This design was run with modified .lib files in place of the original ASAP7 PDK's. Gate delays, capacitances and power were changed (see the excerpt below), so these are not the results of the original ASAP7. The PDK's .lef, .gds and wire RC files are unchanged.

==> src/rtl/uart_rx_buf_pkg.sv <==
// Shared definitions for the buffered UART receiver: line polarities, data width,
// receiver FSM states and the 3-sample majority vote.
package uart_rx_buf_pkg;

  localparam logic UART_IDLE_LVL  = 1'b0;
  localparam logic UART_START_LVL = 1'b1;
  localparam logic UART_STOP_LVL  = 1'b0;
  localparam int   DATA_W         = 8;

  typedef enum logic [2:0] {
    S_WAIT_IDLE,
    S_IDLE,
    S_START,
    S_DATA,
    S_STOP
  } rx_state_e;

  function automatic logic maj3(input logic a, input logic b, input logic c);
    return (a & b) | (a & c) | (b & c);
  endfunction

endpackage

==> src/rtl/uart_rx_buf_baud_tick.sv <==
// Free-running phase accumulator; emits a one-clock tick on every carry out.
module uart_rx_buf_baud_tick #(
  parameter int Width = 8,
  parameter int Incr  = 1
) (
  input  logic i_clk,
  input  logic i_rst_n,
  output logic o_tick
);

  localparam logic [Width:0] IncrW = (Width + 1)'(Incr);

  logic [Width-1:0] r_acc;
  logic             r_tick;
  logic [Width:0]   w_sum;

  assign w_sum = {1'b0, r_acc} + IncrW;

  always_ff @(posedge i_clk or negedge i_rst_n) begin
    if (!i_rst_n) begin
      r_acc  <= '0;
      r_tick <= 1'b0;
    end else begin
      r_acc  <= w_sum[Width-1:0];
      r_tick <= w_sum[Width];
    end
  end

  assign o_tick = r_tick;

endmodule

==> src/rtl/uart_rx_buf.sv <==
// Buffered UART receiver: pad synchroniser, oversampling FSM with majority vote,
// and a one-entry holding register with a valid/accept handshake.
module uart_rx_buf
  import uart_rx_buf_pkg::*;
#(
  parameter int Width      = 8,
  parameter int Incr       = 1,
  parameter int Oversample = 8
) (
  input  logic              i_clk,
  input  logic              i_rst_n,
  input  logic              i_rin,
  output logic [DATA_W-1:0] o_dout,
  output logic              o_valid,
  input  logic              i_accept,
  output logic              o_frame_err,
  output logic              o_overrun,
  output logic              o_busy
);

  localparam int              CntW   = $clog2(Oversample) + 1;
  localparam logic [CntW-1:0] Last   = CntW'(Oversample - 1);
  localparam logic [CntW-1:0] Half   = CntW'(Oversample / 2);
  localparam logic [CntW-1:0] HalfM1 = CntW'(Oversample / 2 - 1);
  localparam logic [CntW-1:0] HalfP1 = CntW'(Oversample / 2 + 1);

  logic              w_tick;
  logic              r_sync1, r_sync2, w_s;
  rx_state_e         r_state, w_stateNext;
  logic [CntW-1:0]   r_cnt, w_cntNext, w_pos;
  logic [1:0]        r_samp, w_sampNext;
  logic [DATA_W-1:0] r_shift, w_shiftNext;
  logic [2:0]        r_bit, w_bitNext;
  logic              w_vote, w_deliver, w_frameErr;
  logic [DATA_W-1:0] r_dout;
  logic              r_valid, r_frameErr, r_overrun;

  uart_rx_buf_baud_tick #(.Width(Width), .Incr(Incr)) u_baud (
    .i_clk   (i_clk),
    .i_rst_n (i_rst_n),
    .o_tick  (w_tick)
  );

  always_ff @(posedge i_clk or negedge i_rst_n) begin
    if (!i_rst_n) begin
      r_sync1 <= 1'b0;
      r_sync2 <= 1'b0;
    end else begin
      r_sync1 <= i_rin;
      r_sync2 <= r_sync1;
    end
  end

  assign w_s = r_sync2;

  always_ff @(posedge i_clk or negedge i_rst_n) begin
    if (!i_rst_n) begin
      r_state <= S_WAIT_IDLE;
      r_cnt   <= '0;
      r_samp  <= '0;
      r_shift <= '0;
      r_bit   <= '0;
    end else begin
      r_state <= w_stateNext;
      r_cnt   <= w_cntNext;
      r_samp  <= w_sampNext;
      r_shift <= w_shiftNext;
      r_bit   <= w_bitNext;
    end
  end

  // The start-detect tick is bit position 0; every bit votes on positions Half-1..Half+1.
  always_comb begin
    w_stateNext = r_state;
    w_cntNext   = r_cnt;
    w_sampNext  = r_samp;
    w_shiftNext = r_shift;
    w_bitNext   = r_bit;
    w_deliver   = 1'b0;
    w_frameErr  = 1'b0;
    w_pos       = (r_cnt == Last) ? '0 : r_cnt + 1'b1;
    w_vote      = maj3(r_samp[1], r_samp[0], w_s);
    if (w_tick) begin
      unique case (r_state)
        S_WAIT_IDLE: begin
          if (w_s == UART_IDLE_LVL) w_stateNext = S_IDLE;
        end
        S_IDLE: begin
          if (w_s == UART_START_LVL) begin
            w_stateNext = S_START;
            w_cntNext   = '0;
          end
        end
        S_START, S_DATA, S_STOP: begin
          w_cntNext = w_pos;
          if (w_pos == HalfM1) w_sampNext[1] = w_s;
          if (w_pos == Half)   w_sampNext[0] = w_s;
          if (w_pos == HalfP1) begin
            if (r_state == S_START) begin
              if (w_vote == UART_START_LVL) begin
                w_stateNext = S_DATA;
                w_bitNext   = '0;
              end else begin
                w_stateNext = S_IDLE;
              end
            end else if (r_state == S_DATA) begin
              w_shiftNext = {w_vote, r_shift[DATA_W-1:1]};
              w_bitNext   = r_bit + 3'd1;
              if (r_bit == 3'd7) w_stateNext = S_STOP;
            end else if (w_vote == UART_STOP_LVL) begin
              w_deliver   = 1'b1;
              w_stateNext = S_IDLE;
            end else begin
              w_frameErr  = 1'b1;
              w_stateNext = S_WAIT_IDLE;
            end
          end
        end
        default: w_stateNext = S_WAIT_IDLE;
      endcase
    end
  end

  // A completed byte may replace the held one only if it is being taken this clock.
  always_ff @(posedge i_clk or negedge i_rst_n) begin
    if (!i_rst_n) begin
      r_dout     <= '0;
      r_valid    <= 1'b0;
      r_frameErr <= 1'b0;
      r_overrun  <= 1'b0;
    end else begin
      r_frameErr <= w_frameErr;
      r_overrun  <= 1'b0;
      if (w_deliver) begin
        if (!r_valid || i_accept) begin
          r_dout  <= w_shiftNext;
          r_valid <= 1'b1;
        end else begin
          r_overrun <= 1'b1;
        end
      end else if (r_valid && i_accept) begin
        r_valid <= 1'b0;
      end
    end
  end

  assign o_dout      = r_dout;
  assign o_valid     = r_valid;
  assign o_frame_err = r_frameErr;
  assign o_overrun   = r_overrun;
  assign o_busy      = (r_state != S_IDLE);

endmodule

==> config.mk <==
export PLATFORM = asap7
export DESIGN_NAME = uart_rx_buf
export DESIGN_NICKNAME = d
export VERILOG_FILES = /design/src/rtl/uart_rx_buf_pkg.sv /design/src/rtl/uart_rx_buf_baud_tick.sv /design/src/rtl/uart_rx_buf.sv
export SDC_FILE = /design/constraint.sdc
export NUM_CORES = 1
export LEC_CHECK = 0
export ABC_AREA = 1
export BUFFER_PORTS_ARGS = -buffer_cell BUFx2_ASAP7_75t_R
export CAP_MARGIN = 40
export CORE_ASPECT_RATIO = 1.5
export CORE_UTILIZATION = 45
export CORNER = TC
export CTS_CLUSTER_DIAMETER = 20
export DETAILED_ROUTE_END_ITERATION = 10
export HOLD_SLACK_MARGIN = 12.0
export PLACE_DENSITY = 0.68
export SETUP_SLACK_MARGIN = 2.0
export SLEW_MARGIN = 15
export SYNTH_ARGS = -nofsm -noshare
export SYNTH_HDL_FRONTEND = slang
export SYNTH_SLANG_ARGS = --single-unit
export TC_NLDM_LIB_FILES = /design/modified/asap7sc7p5t_AO_RVT_TT_nldm_211120.lib /design/modified/asap7sc7p5t_INVBUF_RVT_TT_nldm_220122.lib /design/modified/asap7sc7p5t_OA_RVT_TT_nldm_211120.lib /design/modified/asap7sc7p5t_SIMPLE_RVT_TT_nldm_211120.lib /design/modified/asap7sc7p5t_SEQ_RVT_TT_nldm_220123.lib
export TNS_END_PERCENT = 20
==> constraint.sdc <==
# times in ps, capacitances in fF
create_clock -name i_clk -period 385 [get_ports i_clk]
set_input_delay 77 -clock i_clk [delete_from_list [all_inputs] [get_ports i_clk]]
set_output_delay 77 -clock i_clk [all_outputs]
set_load 2 [all_outputs]
==> asap7_excerpts/config.mk <==
# Some lines of asap7/config.mk
# A value set with ?= is a default, which the design's own settings replace.
export DONT_USE_CELLS          = *x1p*_ASAP7* *xp*_ASAP7*
export DONT_USE_CELLS          += SDF* ICG*
export PLACE_DENSITY ?= 0.60
export MIN_ROUTING_LAYER       ?= M2
export MIN_CLK_ROUTING_LAYER   ?= M4
export MAX_ROUTING_LAYER       ?= M7
==> asap7_excerpts/tech.lef <==
# Some lines of asap7/lef/asap7_tech_1x_201209.lef
LAYER M1
  TYPE ROUTING ;
  DIRECTION VERTICAL ;
  PITCH 0.036 ;
  WIDTH 0.018 ;
END M1
LAYER M2
  TYPE ROUTING ;
  DIRECTION HORIZONTAL ;
  WIDTH 0.018 ;
  PITCH 0.045 0.036 ;
END M2
LAYER M3
  TYPE ROUTING ;
  DIRECTION VERTICAL ;
  PITCH 0.036 ;
  WIDTH 0.018 ;
END M3
LAYER M4
  TYPE ROUTING ;
  DIRECTION HORIZONTAL ;
  PITCH 0.048 ;
  WIDTH 0.024 ;
END M4
LAYER M5
  TYPE ROUTING ;
  DIRECTION VERTICAL ;
  PITCH 0.048 ;
  WIDTH 0.024 ;
END M5
LAYER M6
  TYPE ROUTING ;
  DIRECTION HORIZONTAL ;
  PITCH 0.064 ;
  WIDTH 0.032 ;
END M6
LAYER M7
  TYPE ROUTING ;
  DIRECTION VERTICAL ;
  PITCH 0.064 ;
  WIDTH 0.032 ;
  TYPE ROUTING ;
  DIRECTION VERTICAL ;
END M7
# Some lines of asap7/lef/asap7sc7p5t_28_R_1x_220121a.lef
SITE asap7sc7p5t
  CLASS CORE ;
  SIZE 0.054 BY 0.270 ;
END asap7sc7p5t
==> asap7_excerpts/setRC.tcl <==
# Some lines of asap7/setRC.tcl
# kohm/um and fF/um, for estimates until the routed wires are extracted.
set_layer_rc -layer M2 -resistance 4.62311E-02 -capacitance 1.84542E-01
set_layer_rc -layer M3 -resistance 3.63251E-02 -capacitance 1.53955E-01
set_layer_rc -layer M4 -resistance 2.03083E-02 -capacitance 1.89434E-01
set_layer_rc -layer M5 -resistance 1.93005E-02 -capacitance 1.71593E-01
set_layer_rc -layer M6 -resistance 1.18619E-02 -capacitance 1.76146E-01
set_layer_rc -layer M7 -resistance 1.25311E-02 -capacitance 1.47030E-01
set_wire_rc -signal -resistance 3.23151E-02 -capacitance 1.73323E-01
set_wire_rc -clock -resistance 5.13971E-02 -capacitance 1.44549E-01
==> asap7_excerpts/modified/cells.lib <==
/* Modified .lib (not the original ASAP7 values) */
/* Excerpt of the modified library that the flow read. It holds, for a selection of cell families,
   the type with the most total area after synthesis of run 1. It also covers part of the worst
   setup path after synthesis of run 1. Some of that path's arcs have their delay table, with only
   the index points near the path's slews and loads. The other tables are samples, cut to their
   first index points. All files have the units and conditions of the first. Everything else is left
   out. */
/* /design/modified/asap7sc7p5t_AO_RVT_TT_nldm_211120.lib (modified) */
library (asap7sc7p5t_AO_RVT_TT_nldm_211120) {
  delay_model : table_lookup;
  capacitive_load_unit (1,ff);
  leakage_power_unit : "1pW";
  time_unit : "1ps";
  voltage_unit : "1V";
  nom_voltage : 0.7;
  lu_table_template (delay_template_7x7_x1) {
    variable_1 : input_net_transition;
    variable_2 : total_output_net_capacitance;
  }
  power_lut_template (power_template_7x7_x1) {
    variable_1 : input_transition_time;
    variable_2 : total_output_net_capacitance;
  }
  cell (AOI21x1_ASAP7_75t_R) {
    area : 0.11664;
    leakage_power () {
      value : 77.445;
    }
    pin (Y) {
      direction : output;
      function : "(!A1 * !B) + (!A2 * !B)";
      timing () {
        related_pin : "A2";
        timing_sense : negative_unate;
        timing_type : combinational;
        cell_fall (delay_template_7x7_x1) {
          index_1 ("20, 40");
          index_2 ("0.72, 1.44, 2.88");
          values ( \
            "16.557, 20.1757, 26.7282", \
            "20.96, 25.3369, 32.9674" \
          );
        }
      }
      internal_power () {
        related_pin : "B";
        when : "(!A1 * !A2)";
        rise_power (power_template_7x7_x1) {
          index_1 ("5, 10");
          index_2 ("0.36, 0.72, 1.44");
          values ( \
            "0.370339, 0.376102, 0.383133", \
            "0.361952, 0.369119, 0.375603" \
          );
        }
      }
    }
    pin (A1) {
      direction : input;
      capacitance : 0.867766;
    }
    pin (A2) {
      direction : input;
      capacitance : 0.751365;
    }
    pin (B) {
      direction : input;
      capacitance : 0.884809;
    }
  }
}
/* /design/modified/asap7sc7p5t_INVBUF_RVT_TT_nldm_220122.lib (modified) */
library (asap7sc7p5t_INVBUF_RVT_TT_nldm_211120) {
  lu_table_template (delay_template_7x7_x1) {
    variable_1 : input_net_transition;
    variable_2 : total_output_net_capacitance;
  }
  cell (BUFx6f_ASAP7_75t_R) {
    area : 0.1458;
    leakage_power () {
      value : 233.285;
    }
    pin (Y) {
      direction : output;
      function : "A";
      timing () {
        related_pin : "A";
        timing_sense : positive_unate;
        timing_type : combinational;
        cell_rise (delay_template_7x7_x1) {
          index_1 ("5, 10, 20");
          index_2 ("2.88, 5.76, 11.52");
          values ( \
            "27.4682, 31.9964, 39.9486", \
            "30.7052, 35.2241, 43.1876", \
            "36.8867, 41.3872, 49.3177" \
          );
        }
      }
    }
    pin (A) {
      direction : input;
      capacitance : 1.15476;
    }
  }
  cell (INVx1_ASAP7_75t_R) {
    area : 0.04374;
    leakage_power () {
      value : 30.1837;
    }
    pin (Y) {
      direction : output;
      function : "!A";
    }
    pin (A) {
      direction : input;
      capacitance : 0.595131;
    }
  }
  cell (INVx3_ASAP7_75t_R) {
    area : 0.0729;
    pin (Y) {
      direction : output;
      function : "!A";
      timing () {
        related_pin : "A";
        timing_sense : negative_unate;
        timing_type : combinational;
        cell_rise (delay_template_7x7_x1) {
          index_1 ("20, 40, 80");
          index_2 ("1.44, 2.88, 5.76, 11.52");
          values ( \
            "16.9588, 21.947, 29.7382, 42.9522", \
            "22.5697, 29.7235, 40.3757, 56.2041", \
            "30.3012, 40.1884, 54.8272, 76.8151" \
          );
        }
      }
    }
    pin (A) {
      direction : input;
      capacitance : 1.69619;
    }
  }
}
/* /design/modified/asap7sc7p5t_OA_RVT_TT_nldm_211120.lib (modified) */
library (asap7sc7p5t_OA_RVT_TT_nldm_211120) {
  lu_table_template (delay_template_7x7_x1) {
    variable_1 : input_net_transition;
    variable_2 : total_output_net_capacitance;
  }
  cell (OAI21x1_ASAP7_75t_R) {
    area : 0.11664;
    leakage_power () {
      value : 134.482;
    }
    pin (Y) {
      direction : output;
      function : "(!A1 * !A2) + (!B)";
      timing () {
        related_pin : "A1";
        timing_sense : negative_unate;
        timing_type : combinational;
        cell_rise (delay_template_7x7_x1) {
          index_1 ("5, 10");
          index_2 ("0.72, 1.44");
          values ( \
            "19.7334, 25.1765", \
            "22.6308, 28.1286" \
          );
        }
      }
    }
    pin (A1) {
      direction : input;
      capacitance : 1.0679;
    }
    pin (A2) {
      direction : input;
      capacitance : 0.914397;
    }
    pin (B) {
      direction : input;
      capacitance : 1.20066;
    }
  }
}
/* /design/modified/asap7sc7p5t_SIMPLE_RVT_TT_nldm_211120.lib (modified) */
library (asap7sc7p5t_SIMPLE_RVT_TT_nldm_211120) {
  lu_table_template (delay_template_7x7_x1) {
    variable_1 : input_net_transition;
    variable_2 : total_output_net_capacitance;
  }
  power_lut_template (power_template_7x7_x1) {
    variable_1 : input_transition_time;
    variable_2 : total_output_net_capacitance;
  }
  cell (AND3x1_ASAP7_75t_R) {
    area : 0.08748;
    leakage_power () {
      value : 108.821;
    }
    pin (Y) {
      direction : output;
      function : "(A * B * C)";
      timing () {
        related_pin : "A";
        timing_sense : positive_unate;
        timing_type : combinational;
        cell_rise (delay_template_7x7_x1) {
          index_1 ("5, 10");
          index_2 ("0.72, 1.44");
          values ( \
            "35.0451, 41.097", \
            "37.1184, 43.2459" \
          );
        }
      }
    }
    pin (A) {
      direction : input;
      capacitance : 0.442316;
    }
    pin (B) {
      direction : input;
      capacitance : 0.414761;
    }
    pin (C) {
      direction : input;
      capacitance : 0.414217;
    }
  }
  cell (MAJx2_ASAP7_75t_R) {
    area : 0.13122;
    leakage_power () {
      value : 137.649;
    }
    pin (Y) {
      direction : output;
      function : "(A * B) + (A * C) + (B * C)";
      timing () {
        related_pin : "A";
        timing_sense : positive_unate;
        timing_type : combinational;
        cell_rise (delay_template_7x7_x1) {
          index_1 ("5, 10");
          index_2 ("1.44, 2.88, 5.76");
          values ( \
            "30.311, 35.6896, 44.8221", \
            "32.3744, 37.7423, 46.8743" \
          );
        }
      }
    }
    pin (A) {
      direction : input;
      capacitance : 0.585666;
    }
    pin (B) {
      direction : input;
      capacitance : 1.10516;
    }
    pin (C) {
      direction : input;
      capacitance : 0.93983;
    }
  }
  cell (NAND2x2_ASAP7_75t_R) {
    area : 0.1458;
    leakage_power () {
      value : 204.368;
    }
    pin (Y) {
      direction : output;
      function : "(!A) + (!B)";
      timing () {
        related_pin : "B";
        timing_sense : negative_unate;
        timing_type : combinational;
        cell_fall (delay_template_7x7_x1) {
          index_1 ("20, 40, 80");
          index_2 ("2.88, 5.76");
          values ( \
            "25.2217, 33.9743", \
            "32.426, 44.3422", \
            "40.9701, 57.2485" \
          );
        }
      }
    }
    pin (A) {
      direction : input;
      capacitance : 1.4992;
    }
    pin (B) {
      direction : input;
      capacitance : 1.59083;
    }
  }
  cell (NOR2x1_ASAP7_75t_R) {
    area : 0.08748;
    leakage_power () {
      value : 66.4709;
    }
    pin (Y) {
      direction : output;
      function : "(!A * !B)";
      internal_power () {
        related_pin : "B";
        rise_power (power_template_7x7_x1) {
          index_1 ("5, 10, 20");
          index_2 ("0.72, 1.44, 2.88");
          values ( \
            "0.383176, 0.390686, 0.396082", \
            "0.371028, 0.382583, 0.385788", \
            "0.362687, 0.368844, 0.375685" \
          );
        }
      }
    }
    pin (A) {
      direction : input;
      capacitance : 0.741006;
    }
    pin (B) {
      direction : input;
      capacitance : 0.752713;
    }
  }
  cell (NOR2x2_ASAP7_75t_R) {
    area : 0.1458;
    pin (Y) {
      direction : output;
      function : "(!A * !B)";
      timing () {
        related_pin : "B";
        timing_sense : negative_unate;
        timing_type : combinational;
        cell_fall (delay_template_7x7_x1) {
          index_1 ("20, 40, 80");
          index_2 ("1.44, 2.88");
          values ( \
            "16.8794, 21.3713", \
            "22.0479, 28.2303", \
            "29.1094, 37.3863" \
          );
        }
      }
    }
    pin (A) {
      direction : input;
      capacitance : 1.42878;
    }
    pin (B) {
      direction : input;
      capacitance : 1.51761;
    }
  }
  cell (OR3x1_ASAP7_75t_R) {
    area : 0.08748;
    leakage_power () {
      value : 61.2476;
    }
    pin (Y) {
      direction : output;
      function : "(A) + (B) + (C)";
      timing () {
        related_pin : "A";
        timing_sense : positive_unate;
        timing_type : combinational;
        cell_rise (delay_template_7x7_x1) {
          index_1 ("5, 10, 20");
          index_2 ("0.72, 1.44, 2.88");
          values ( \
            "21.4206, 26.3476, 35.7109", \
            "24.1184, 29.0362, 38.4143", \
            "28.7472, 33.6769, 43.0652" \
          );
        }
      }
    }
    pin (A) {
      direction : input;
      capacitance : 0.402226;
    }
    pin (B) {
      direction : input;
      capacitance : 0.376082;
    }
    pin (C) {
      direction : input;
      capacitance : 0.376277;
    }
  }
  cell (TIEHIx1_ASAP7_75t_R) {
    area : 0.04374;
    leakage_power () {
      value : 0.876833;
    }
    pin (H) {
      direction : output;
      function : "1";
    }
  }
  cell (XOR2x2_ASAP7_75t_R) {
    area : 0.16038;
    leakage_power () {
      value : 124.433;
    }
    pin (Y) {
      direction : output;
      function : "(A * !B) + (!A * B)";
      timing () {
        related_pin : "A";
        timing_sense : positive_unate;
        timing_type : combinational;
        when : "!B";
        cell_rise (delay_template_7x7_x1) {
          index_1 ("5, 10, 20");
          index_2 ("1.44, 2.88");
          values ( \
            "32.9242, 38.508", \
            "34.6483, 40.2283", \
            "37.8453, 43.3993" \
          );
        }
      }
    }
    pin (A) {
      direction : input;
      capacitance : 0.690628;
    }
    pin (B) {
      direction : input;
      capacitance : 0.729023;
    }
  }
}
/* /design/modified/asap7sc7p5t_SEQ_RVT_TT_nldm_220123.lib (modified) */
library (asap7sc7p5t_SEQ_RVT_TT_nldm_220123) {
  lu_table_template (delay_template_7x7) {
    variable_1 : input_net_transition;
    variable_2 : total_output_net_capacitance;
  }
  power_lut_template (passive_power_template_7x1) {
    variable_1 : input_transition_time;
  }
  cell (DFFASRHQNx1_ASAP7_75t_R) {
    area : 0.37908;
    leakage_power () {
      value : 158.705;
    }
    pin (QN) {
      direction : output;
      function : "IQN";
      timing () {
        related_pin : "CLK";
        timing_sense : non_unate;
        timing_type : rising_edge;
        cell_fall (delay_template_7x7) {
          index_1 ("5, 10");
          index_2 ("1.44, 2.88, 5.76");
          values ( \
            "74.4102, 86.0366, 103.226", \
            "76.6181, 88.2501, 105.439" \
          );
        }
      }
    }
    pin (CLK) {
      direction : input;
      capacitance : 0.3194;
      internal_power () {
        when : "(!D * !RESETN * !SETN * !QN)";
        rise_power (passive_power_template_7x1) {
          index_1 ("5, 10");
          values ( \
            "0.483295, 0.478035" \
          );
        }
      }
    }
    pin (D) {
      direction : input;
      capacitance : 0.387559;
    }
    pin (RESETN) {
      direction : input;
      capacitance : 0.510455;
    }
    pin (SETN) {
      direction : input;
      capacitance : 0.74482;
    }
    ff (IQN,IQNN) {
      clear : "!SETN";
      clocked_on : "CLK";
      next_state : "!D";
      preset : "!RESETN";
    }
  }
}
(results with the modified .lib)
[Use of the excerpt's cells after synthesis of run 1]
Cells by type
  DFFASRHQNx1: count 42, area of all instances 15.921 sq um
  NOR2x1: count 43, area of all instances 3.762 sq um
  AOI21x1: count 30, area of all instances 3.499 sq um
  INVx1: count 39, area of all instances 1.706 sq um
  XOR2x2: count 8, area of all instances 1.283 sq um
  AND3x1: count 11, area of all instances 0.962 sq um
  NAND2x2: count 6, area of all instances 0.875 sq um
  NOR2x2: count 5, area of all instances 0.729 sq um
  OR3x1: count 2, area of all instances 0.175 sq um
  BUFx6f: count 1, area of all instances 0.146 sq um
  MAJx2: count 1, area of all instances 0.131 sq um
  OAI21x1: count 1, area of all instances 0.117 sq um
  INVx3: count 1, area of all instances 0.073 sq um
  TIEHIx1: count 1, area of all instances 0.044 sq um
  other types (14): count 42, area of all instances 4.666 sq um
  all cells: count 233, area of all instances 34.088 sq um

[Cell delays on the worst setup path before layout of run 1]
No wires, ideal clock.
Launch
  kind: reg-to-reg
  clock arrival at the launching flip-flop: 0.0 ps
Arcs
  DFFASRHQNx1: arc CLK -> QN, edge in and out rise -> fall, input transition 0.0 ps, fanout 4, output load 3.86 fF, arc delay 89.7 ps, output arrival 89.7 ps
  INVx3: arc A -> Y, edge in and out fall -> rise, input transition 56.8 ps, fanout 4, output load 4.19 fF, arc delay 39.7 ps, output arrival 129.4 ps
  NOR2x2: arc B -> Y, edge in and out rise -> fall, input transition 45.7 ps, fanout 3, output load 2.34 fF, arc delay 27.1 ps, output arrival 156.5 ps
  INVx2: arc A -> Y, edge in and out fall -> rise, input transition 35.5 ps, fanout 3, output load 3.02 fF, arc delay 33.5 ps, output arrival 190.0 ps
  NOR2x2: arc B -> Y, edge in and out rise -> fall, input transition 38.6 ps, fanout 2, output load 1.66 fF, arc delay 22.6 ps, output arrival 212.6 ps
  NAND2x1: arc A -> Y, edge in and out fall -> rise, input transition 22.6 ps, fanout 1, output load 1.59 fF, arc delay 38.5 ps, output arrival 251.1 ps
  NAND2x2: arc B -> Y, edge in and out rise -> fall, input transition 44.1 ps, fanout 4, output load 4.01 fF, arc delay 38.1 ps, output arrival 289.2 ps
  INVx2: arc A -> Y, edge in and out fall -> rise, input transition 45.3 ps, fanout 3, output load 2.25 fF, arc delay 32.5 ps, output arrival 321.6 ps
  AOI21x1: arc A2 -> Y, edge in and out rise -> fall, input transition 36.9 ps, fanout 1, output load 0.75 fF, arc delay 20.5 ps, output arrival 342.1 ps
  NOR2x1: arc B -> Y, edge in and out fall -> rise, input transition 28.5 ps, fanout 1, output load 0.39 fF, arc delay 16.9 ps, output arrival 359.1 ps
End of the path
  data arrival time: 359.1 ps
  data required time: 348.8 ps
  setup slack: -10.3 ps

(results with the modified .lib)
==> flow_summary.yaml, run 1 <==
cts:
  clock_sink_count: 42
  clkLatencyLatePin_ps: 105
  cts_buffers: 5
  cts.reportedPaths.clkPinSlew_ps: 61
  cts_tree: "built"
  clk_path_buf_depth: 2
  clock_tree.root_cell: "BUFx2"
  ctsHtreeMaxLevel: 2
timing:
  rsz_0062_raised_after_global_routing: "yes"
  period_needed_ps: 439
  number_of_pins_with_negative_max_slew_slack_in_the_final_report: 0
  max_freq_mhz: 2280
  timing_hold_violations_final: 0
  fin_crit_sh_pct: 114
  slew_headroom_pct: 54.7
  setup_viol: 30
  final.setup.worst_slack_ps: -53.7
  tightestPinTransition_ps: 145
  tns_ps: -698
  fin_skew_ps: 9.66
synthesis:
  syn-cell-area_um2: 34.1
  yosysTopAreaCell: "DFFASRHQNx1"
  synthCells: 233
  post_synthesis_sequential_area_ratio_pct: 46.7
  syn_avg_cell_area_um2: 0.146
  synth.distinct_cells: 28
  synth.area.top_cells: "DFFASRHQNx1 (47%), NOR2x1 (11%), AOI21x1 (10%), INVx1 (5.0%), XOR2x2 (3.8%)"
  synth_largest_type_area_fraction_pct: 46.7
  postSynthRegisterBits: 42
  yosys_warnings: 1
layout:
  finish.net_count: 331
  layout_cell_share_with_drive_strength_beyond_1_pct: 32.3
  final_cell_area_um2: 43.5
  final.fill_count: 417
  final_core_utilization_pct: 58.3
  antenna-diode-count: 0
  final-instance-count-excl-fill: 406
  syn_to_final_growth_pct: 27.5
  layout_common_cells: "DFFASRHQNx1 (42), TIEHIx1 (42), NOR2x1 (39)"
floorplanning:
  die_y_um: 12.7
  floorplan.initialDensity_pct: 45.8
  die_w_um: 9.11
  row_count: 39
  floorplan.die_area_um2: 115
  ioPinCount: 16
  core_area_um2: 74.5
setup_path:
  criticalPathCategory: "flop to output pin"
  cp.depth: 4
  r2r_slack_ps: -50
  cp_required_ps: 308
  worst-path-buf-inv: 3
  worst_ep_arrival_time_ps: 362
  critical_path.startpoint: "r_state[2]"
  critical_path.endpoint: "o_busy"
  timing.critical_path.to_type: "output pin"
  crit_path_cell_trace: "BUFx3 > AND3x1 > INVx1 > BUFx3"
  timing.critical_path.from_type: "flop"
  critPathTopFamily: "buffers and inverters"
  r2r.worst_path.cells: 8
  slowest_stage: "DFFASRHQNx1"
  crit-reg2reg-capture: "r_bit[2]"
  timing.critical_path.mode_cell: "BUFx3"
  worstPathMaxFanout: 2
  critical_register_to_register_path_startpoint: "r_state[0]"
  timing.critical_path.slowest_cell_delay_ps: 97
routing:
  initialDrtViolationCount: 17
  route.final.wire_length_um: 515
  routed_length_on_m4_um: 27
  via_count: 2075
  routed_via_density: 5.11
  postRouteAntennaNets: 0
  m3_wirelength_um: 290
  wirelength_m2_um: 183
  drt_first_pass_iters: 4
  wl_per_cell_um: 1.27
  drc: 0
run:
  drv.max_cap_violation_count: 0
global_routing:
  grt_pass1_vias: 2053
  gr-usage-m3_pct: 13.5
  grt-ovfl-total: 0
  global_router_s_overall_resource_usage_pct: 6.24
  global_route_wire_length_before_repair_um: 909
  grt.m2_usage_pct: 12.8
  grt_start_max_net_pins: 43
  global_route.peak_usage_layer: "M3"
  globalRoutem4Util_pct: 1.89
placement:
  detailed_place.area_um2: 40.7
  dp_cells: 383
  gp_congestion: 0.527
  placement.io_buffers: 15
  dp_hpwl_um: 382
pwr:
  power.static_leakage_nw: 23.2
  power_density_nw_per_um2: 4840
  total_power_uw: 210
  vdd.ir_drop.worst_mv: 1.25
run_status:
  run_status: "complete, but fails checks"
  failing_checks: "negative setup slack"
hold_path:
  hold_class: "input port to async pin"
-- power by group --
part	internal, mW	switching, mW	total (mW)
combinational	0.00303	0.00440	0.00745
sequential	0.133	0.000278	0.133
clock	0.0350	0.0349	0.0699
-- synthesized netlist by cell type --
| library cell | n |
|---|---|
| NOR3x2 | 2 |
| INVx5 | 1 |
| AOI211x1 | 1 |
| AOI21x1 | 30 |
| NAND3x1 | 4 |
| AND3x1 | 11 |
| AND4x1 | 1 |
| AOI22x1 | 1 |
| MAJx2 | 1 |
| INVx3 | 1 |
| AO21x1 | 2 |
| DFFASRHQNx1 | 42 |
| XNOR2x2 | 1 |
| INVx2 | 11 |
| BUFx2 | 1 |
| NOR2x2 | 5 |
| NAND2x2 | 6 |
| TIEHIx1 | 1 |
| INVx1 | 39 |
| NOR2x1 | 43 |
| NAND2x1 | 6 |
| AND2x2 | 5 |
| OR4x1 | 1 |
| OR3x1 | 2 |
| BUFx6f | 1 |
| NOR3x1 | 5 |
| XOR2x2 | 8 |
| OAI21x1 | 1 |
-- sequential cells by signal, summed over array words and instances (netlist names) --
signal         cells
o_dout             8
r_shift            8
u_baud.r_acc       8
r_cnt              4
r_bit              3
r_state            3
r_samp             2
o_frame_err        1
o_overrun          1
o_valid            1
r_sync1            1
r_sync2            1
u_baud.o_tick      1
-- how the worst min path moves through the flow --
stage | startpoint | end | slack [ps] | depth (start not counted)
final | i_rst_n | o_dout[2] | 30 | 3
after global routing | i_rst_n | o_dout[2] | 24 | 3
after CTS | i_rst_n | r_state[1] | 13 | 1
after detailed placement | u_baud.r_acc[0] | u_baud.r_acc[0] | 65 | 0
after global placement | u_baud.r_acc[0] | u_baud.r_acc[0] | 63 | 0
after floorplan | i_rst_n | o_dout[0] | 50 | 0
-- area by class of cell --
class / instances / area [um2] / share of cell area, %
well taps: 78 / 2.27 / 5.23
inverters: 52 / 2.61 / 6.00
tie cells: 42 / 1.84 / 4.23
clock buffers: 6 / 0.481 / 1.11
clock inverters: 2 / 0.160 / 0.369
flip-flops and latches: 42 / 15.9 / 36.6
repair buffers: 47 / 4.02 / 9.26
multi-input cells: 137 / 16.2 / 37.2
-- stage by stage --
stage	setup slack (ps)	hold WS, ps
global route	-74.9	23.8
finish	-53.7	30.0
detailed placement	-18.1	64.7
floorplan	-0.281	49.9
CTS	-61.4	12.8
global placement	-14.7	62.7
-- worst register-to-register path, stage delays in order (launching register included) --
cell,delay [ps]
DFFASRHQNx1,97
BUFx3,58
AOI21x1,31
NOR2x2,39
NAND2x2,65
INVx5,36
AOI21x1,31
INVx2,22
NAND2x2,28
-- routing by layer --
metal | vias up | share of wire, %
M4 | 16 | 5.2
M5 | 0 | 2.7
M1 | 854 | -
M6 | 0 | 0
M7 | - | 0
M2 | 1156 | 36
M3 | 49 | 56
-- timing repair --
item / CTS / global route
cloned: 1 / 0
pin swaps: 21 / 8
setup buffers: 6 / 2
endpoints found under the hold margin: 1 / 10
setup endpoints to repair: 30 / 31
resized for setup: 11 / 1
hold buffers: 2 / 2
-- cells by family after synthesis --
group,synth area share [%]
AO/OA/AOI/OAI,12.1
XOR/XNOR,4.23
adder cells (fa/ha/maj),0.385
buffers and inverters,8.04
flip-flops,46.7
other,0.128
AND/OR/NAND/NOR,28.4
Power figures use the tool's default switching activity.
==> inputs of run 2 (changes only) <==
--- a/config.mk
+++ b/config.mk
@@ -9,12 +9,12 @@
 export BUFFER_PORTS_ARGS = -buffer_cell BUFx2_ASAP7_75t_R
 export CAP_MARGIN = 40
 export CORE_ASPECT_RATIO = 1.5
-export CORE_UTILIZATION = 45
+export CORE_UTILIZATION = 30
 export CORNER = TC
 export CTS_CLUSTER_DIAMETER = 20
 export DETAILED_ROUTE_END_ITERATION = 10
 export HOLD_SLACK_MARGIN = 12.0
-export PLACE_DENSITY = 0.68
+export PLACE_DENSITY = 0.51
 export SETUP_SLACK_MARGIN = 2.0
 export SLEW_MARGIN = 15
 export SYNTH_ARGS = -nofsm -noshare
(results with the modified .lib)
==> run 2 against run 1 <==
Effect of this change: the run still ends with negative setup slack unresolved; non-clock buffer count fell by 5; hold slack got worse by 5.4 ps; register-to-register slack improved by 6 ps; sequential cell count unchanged; worst setup slack better by 7.8 ps; critical path type unchanged.
==> flow_summary.yaml, run 2 (same netlist as run 1, synthesis figures left out) <==
routing:
  drc: 0
  routed_via_density: 5.03
  route.final.wire_length_um: 566
  wirelength_m2_um: 209
  postRouteAntennaNets: 0
  routed_length_on_m4_um: 18
  wl_per_cell_um: 1.35
  initialDrtViolationCount: 55
  via_count: 2108
  m3_wirelength_um: 320
  drt_first_pass_iters: 2
layout:
  sequential_cell_area_um2: 15.9
  antenna-diode-count: 0
  final.fill_count: 587
  combined_area_of_the_multi_input_logic_cells_um2: 15.8
  final-instance-count-excl-fill: 419
  syn_to_final_growth_pct: 28.0
  finish.net_count: 326
  final_cell_area_um2: 43.6
  layout_common_cells: "NOR2x1 (42), DFFASRHQNx1 (42), TIEHIx1 (42)"
  layout_cell_share_with_drive_strength_beyond_1_pct: 30.3
placement:
  placement.io_buffers: 15
  dp_hpwl_um: 409
  detailed_place.area_um2: 41.2
  dp_cells: 401
  gp_congestion: 0.527
pwr:
  power_density_nw_per_um2: 5640
  vdd.ir_drop.worst_mv: 1.56
  power.static_leakage_nw: 23.2
  total_power_uw: 246
run_status:
  failing_checks: "negative setup slack"
  run_status: "complete, but fails checks"
global_routing:
  global_router_s_overall_resource_usage_pct: 4.66
  global_route_wire_length_before_repair_um: 945
  grt-ovfl-total: 0
  grt_start_max_net_pins: 43
  grt_pass1_vias: 2092
timing:
  setup_viol: 23
  number_of_pins_with_negative_max_slew_slack_in_the_final_report: 0
  tightestPinTransition_ps: 175
  rsz_0062_raised_after_global_routing: "yes"
  slew_headroom_pct: 45.2
  fin_skew_ps: 5.78
  period_needed_ps: 431
  tns_ps: -635
  final.setup.worst_slack_ps: -45.8
  timing_hold_violations_final: 0
  worst_hold_check_slack_ps: 24.6
  fin_crit_sh_pct: 112
  max_freq_mhz: 2320
setup_path:
  crit-reg2reg-capture: "r_bit[2]"
  timing.critical_path.from_type: "flop"
  r2r.worst_path.cells: 8
  r2r_slack_ps: -44
  crit_path_cell_trace: "BUFx3 > AND3x1 > INVx1 > BUFx3"
  timing.critical_path.slowest_cell_delay_ps: 89
  cp_required_ps: 308
  worstPathMaxFanout: 2
  criticalPathCategory: "flop to output pin"
  timing.critical_path.to_type: "output pin"
  timing.critical_path.mode_cell: "BUFx3"
  critical_register_to_register_path_startpoint: "r_state[0]"
  worst_ep_arrival_time_ps: 354
  slowest_stage: "DFFASRHQNx1"
cts:
  clock_tree.root_cell: "BUFx4"
  clock_sink_count: 42
  clkLatencyLatePin_ps: 109
  ctsHtreeMaxLevel: 2
  cts.reportedPaths.clkPinSlew_ps: 39
  cts_tree: "built"
  cts_buffers: 5
  clk_path_buf_depth: 2
floorplanning:
  row_count: 48
  floorplan.initialDensity_pct: 30.4
  floorplan.die_area_um2: 161
  die_y_um: 15.1
  ioPinCount: 16
  die_w_um: 10.7
  core_area_um2: 112
hold_path:
  hold_class: "input port to async pin"
run:
  drv.max_cap_violation_count: 0
[run 2: metrics by stage]
step	util, %	setup WS (ps)
floorplan	-	-0.281
global placement	36.8	-13.2
detailed placement	36.8	-16.8
CTS	38.4	-52.3
global route	39.0	-65.7
finish	39.0	-45.8
[run 2: critical path, delay by kind of cell, from the launching register on]
kind | cells | cell delay, ps
buf+inv | 3 | 110
flops | 1 | 89
simple gates | 1 | 46
[run 2: repair_timing]
action,4_1_cts,5_1_grt
gates cloned,0,1
endpoints found under the setup margin,29,32
endpoints found under the hold margin,1,0
hold buffers,2,0
resized for setup,5,7
setup buffers,5,2
pin swaps,11,8
[run 2: where the power goes]
group | internal (mW) | switching [mW]
logic | 0.00174 | 0.00420
clock network | 0.0725 | 0.0346
registers | 0.133 | 0.000287
[run 2: layer usage]
metal / global-route usage [%] / part of all wire [%] / up-vias
M3: 10.2 / 57 / 40
M4: 1.18 / 3.2 / 16
M1: - / - / 844
M5: 1.81 / 3.0 / 0
M6: 0 / 0 / 0
M2: 9.28 / 37 / 1208
M7: 0 / 0 / -
[run 2: worst max-delay path by stage]
stage	start	to	slack, ps
finish	r_state[2]	o_busy	-46
global route	r_state[2]	o_busy	-66
CTS	r_state[2]	o_busy	-52
detailed placement	r_state[1]	r_bit[2]	-17
global placement	r_state[2]	r_bit[2]	-13
floorplan	r_state[2]	r_bit[1]	-0.3
[run 2: area by class of cell]
| cell class | count | area share [%] |
|---|---|---|
| Clock buffer | 8 | 2.17 |
| Inverter | 52 | 6.05 |
| Multi-Input combinational cell | 137 | 36.3 |
| Sequential cell | 42 | 36.5 |
| Tap cell | 96 | 6.41 |
| Tie cell | 42 | 4.21 |
| Timing Repair Buffer | 42 | 8.35 |
==> inputs of run 3 (changes only) <==
--- a/config.mk
+++ b/config.mk
@@ -5,7 +5,6 @@
 export SDC_FILE = /design/constraint.sdc
 export NUM_CORES = 1
 export LEC_CHECK = 0
-export ABC_AREA = 1
 export BUFFER_PORTS_ARGS = -buffer_cell BUFx2_ASAP7_75t_R
 export CAP_MARGIN = 40
 export CORE_ASPECT_RATIO = 1.5
(results with the modified .lib)
==> run 3 against run 2 <==
Effect of this change: register-to-register slack lost 20 ps; critical endpoint is now o_dout[1]; cell area fell by 12%; clock skew grew 0.58 ps; global-route usage hardly changed; largest cell class unchanged; combinational power grew 130%; the run still ends with negative setup slack unresolved; largest power group unchanged; non-clock buffer count up 2; cell count down 13%; hold slack worse by 9.2 ps.
==> flow_summary.yaml, run 3 <==
run_status:
  run_status: "complete, but fails checks"
  failing_checks: "negative setup slack"
synthesis:
  synth.most_common_cell: "DFFASRHQNx1"
  yosys_warnings: 1
  postSynthRegisterBits: 42
  synth_async_sr_flop_share_pct: 100
  synth.distinct_cells: 28
  post_synthesis_sequential_area_ratio_pct: 52.9
  synth_largest_type_area_fraction_pct: 52.9
  syn-cell-area_um2: 30.1
  synth.area.top_cells: "DFFASRHQNx1 (53%), OA21x2 (4.7%), NAND2x1 (4.6%), AND3x1 (4.1%), AOI21x1 (3.9%)"
  syn_avg_cell_area_um2: 0.155
  synth_ff_type: "DFFASRHQNx1"
  synth_commonest_cells: "DFFASRHQNx1 (42), INVx1 (22), NAND2x1 (16)"
  synthCells: 194
  yosysTopAreaCell: "DFFASRHQNx1"
run:
  drv.max_cap_violation_count: 0
layout:
  layout_common_cells: "DFFASRHQNx1 (42), TIEHIx1 (42), BUFx3 (21)"
  final-instance-count-excl-fill: 365
  combined_area_of_the_multi_input_logic_cells_um2: 12.4
  final_cell_area_um2: 38.6
  sequential_cell_area_um2: 15.9
  finish.net_count: 278
  final.fill_count: 520
  layout_cell_share_with_drive_strength_beyond_1_pct: 35.6
  syn_to_final_growth_pct: 28.2
  antenna-diode-count: 0
hold_path:
  hold_class: "input port to async pin"
setup_path:
  criticalPathCategory: "flop to flop"
  worst_ep_arrival_time_ps: 535
  worstPathMaxFanout: 16
  timing.critical_path.to_type: "flop"
  timing.critical_path.from_type: "flop"
  cp_required_ps: 471
placement:
  placement.io_buffers: 15
  dp_hpwl_um: 393
  gp_congestion: 0.519
  post-place-ws_ps: -58.2
  dp_cells: 351
  detailed_place.area_um2: 36.7
timing:
  fin_crit_sh_pct: 117
  max_freq_mhz: 2230
  timing_hold_violations_final: 0
  period_needed_ps: 449
  setup_viol: 19
  fin_skew_ps: 6.36
  tightestPinTransition_ps: 153
  slew_headroom_pct: 52.2
  final.setup.worst_slack_ps: -63.7
  tns_ps: -671
  rsz_0062_raised_after_global_routing: "yes"
  number_of_pins_with_negative_max_slew_slack_in_the_final_report: 0
cts:
  clock_tree.root_cell: "BUFx4"
  cts_buffers: 5
  clock_sink_count: 42
  cts_tree: "built"
  clk_path_buf_depth: 2
  clkLatencyLatePin_ps: 110
  ctsHtreeMaxLevel: 2
  cts.reportedPaths.clkPinSlew_ps: 41
routing:
  drc: 0
  initialDrtViolationCount: 46
  via_count: 1937
  route.final.wire_length_um: 519
  postRouteAntennaNets: 0
  routed_via_density: 5.31
  wl_per_cell_um: 1.42
  drt_first_pass_iters: 3
global_routing:
  global_route_wire_length_before_repair_um: 861
  grt-ovfl-total: 0
  grt_start_max_net_pins: 24
  global_router_s_overall_resource_usage_pct: 4.71
  grt_pass1_vias: 1842
pwr:
  vdd.ir_drop.worst_mv: 2.23
  power.static_leakage_nw: 20.7
  power_density_nw_per_um2: 6630
floorplanning:
  floorplan.die_area_um2: 145
  floorplan.initialDensity_pct: 30.4
  die_y_um: 14.3
  ioPinCount: 16
  die_w_um: 10.2
  row_count: 45
  core_area_um2: 99.1
==> run 3: changes by cell type after synthesis, moves of 5 or more <==
cell	previous run	this run
AO21x1	2	13
AOI21x1	30	10
BUFx2	1	8
INVx1	39	22
INVx2	11	0
NAND2x1	6	16
NAND2x2	6	1
NOR2x1	43	6
NOR2x2	5	0
NOR3x1	5	0
OA21x2	0	14
OR2x2	0	5
OR3x1	2	8
==> run 3: kinds of logic after synthesis <==
kind of cell	count (synthesis)	synth area share, %
other	1	0.145
flip-flops	42	52.9
XOR/XNOR	7	3.73
AND/OR/NAND/NOR	63	19.0
buffers and inverters	34	7.45
adder cells (fa/ha/maj)	1	0.436
AO/OA/AOI/OAI	46	16.4
==> run 3: path summary, 6_finish.rpt <==
| check | end | cells past startpoint | slack, ps | from |
|---|---|---|---|---|
| hold / removal | o_dout[4] | 2 | 15 | i_rst_n |
| setup / recovery | o_dout[1] | 7 | -64 | r_state[1] |
| max in group asynchronous | o_valid | 3 | 233 | i_rst_n |
| min in group i_clk | o_overrun | 3 | 21 | i_accept |
| hold reg to reg | r_sync2 | 1 | 64 | r_sync1 |
| setup reg to reg | o_dout[1] | 7 | -64 | r_state[1] |
==> run 3: layer usage <==
layer | global-route usage, % | vias to the layer above | wire (um)
M1 | - | 759 | -
M2 | 9.01 | 1112 | 185
M3 | 10.4 | 52 | 294
M4 | 1.61 | 14 | 25
M5 | 1.74 | 0 | 14
M6 | 0 | 0 | 0
M7 | 0 | - | 0
==> run 3: what timing repair did <==
item	4_1_cts	5_1_grt
hold buffers	3	0
setup buffers	3	0
setup endpoints to repair	19	23
pin swaps	2	2
endpoints found under the hold margin	23	0
resized for setup	10	2
==> run 3: stage by stage <==
| step | utilization, % | hold WS [ps] | power [mW] |
|---|---|---|---|
| floorplan | - | 49.9 | 0.160 |
| global placement | 37.0 | 65.9 | 0.166 |
| detailed placement | 37.0 | 66.2 | 0.166 |
| CTS | 38.7 | 16.9 | 0.259 |
| global route | 39.0 | 16.9 | 0.263 |
| finish | 39.0 | 15.5 | 0.256 |
==> run 3: cell type report <==
type | count | share of cell area, %
clock buffers | 6 | 1.85
well taps | 90 | 6.80
inverters | 22 | 2.61
repair buffers | 44 | 10.2
multi-input cells | 117 | 32.1
flip-flops and latches | 42 | 41.2
clock inverters | 2 | 0.378
tie cells | 42 | 4.76
==> run 3: power breakdown <==
group          switching, mW  leakage, nW  internal, mW  total, mW
Combinational        0.00656         16.5       0.00726     0.0138
Clock                 0.0350        0.606        0.0598     0.0949
Sequential           0.00103         3.58         0.146      0.147
Total                 0.0426         20.7         0.213      0.256
==> run 3: worst max-delay path: stages (launching register included) <==
cell and delay (ps):
DFFASRHQNx1 95, BUFx3 52, NAND2x2 18, OR2x2 50, OR4x1 64, BUFx6f 57
NAND2x1 36, OA21x2 50
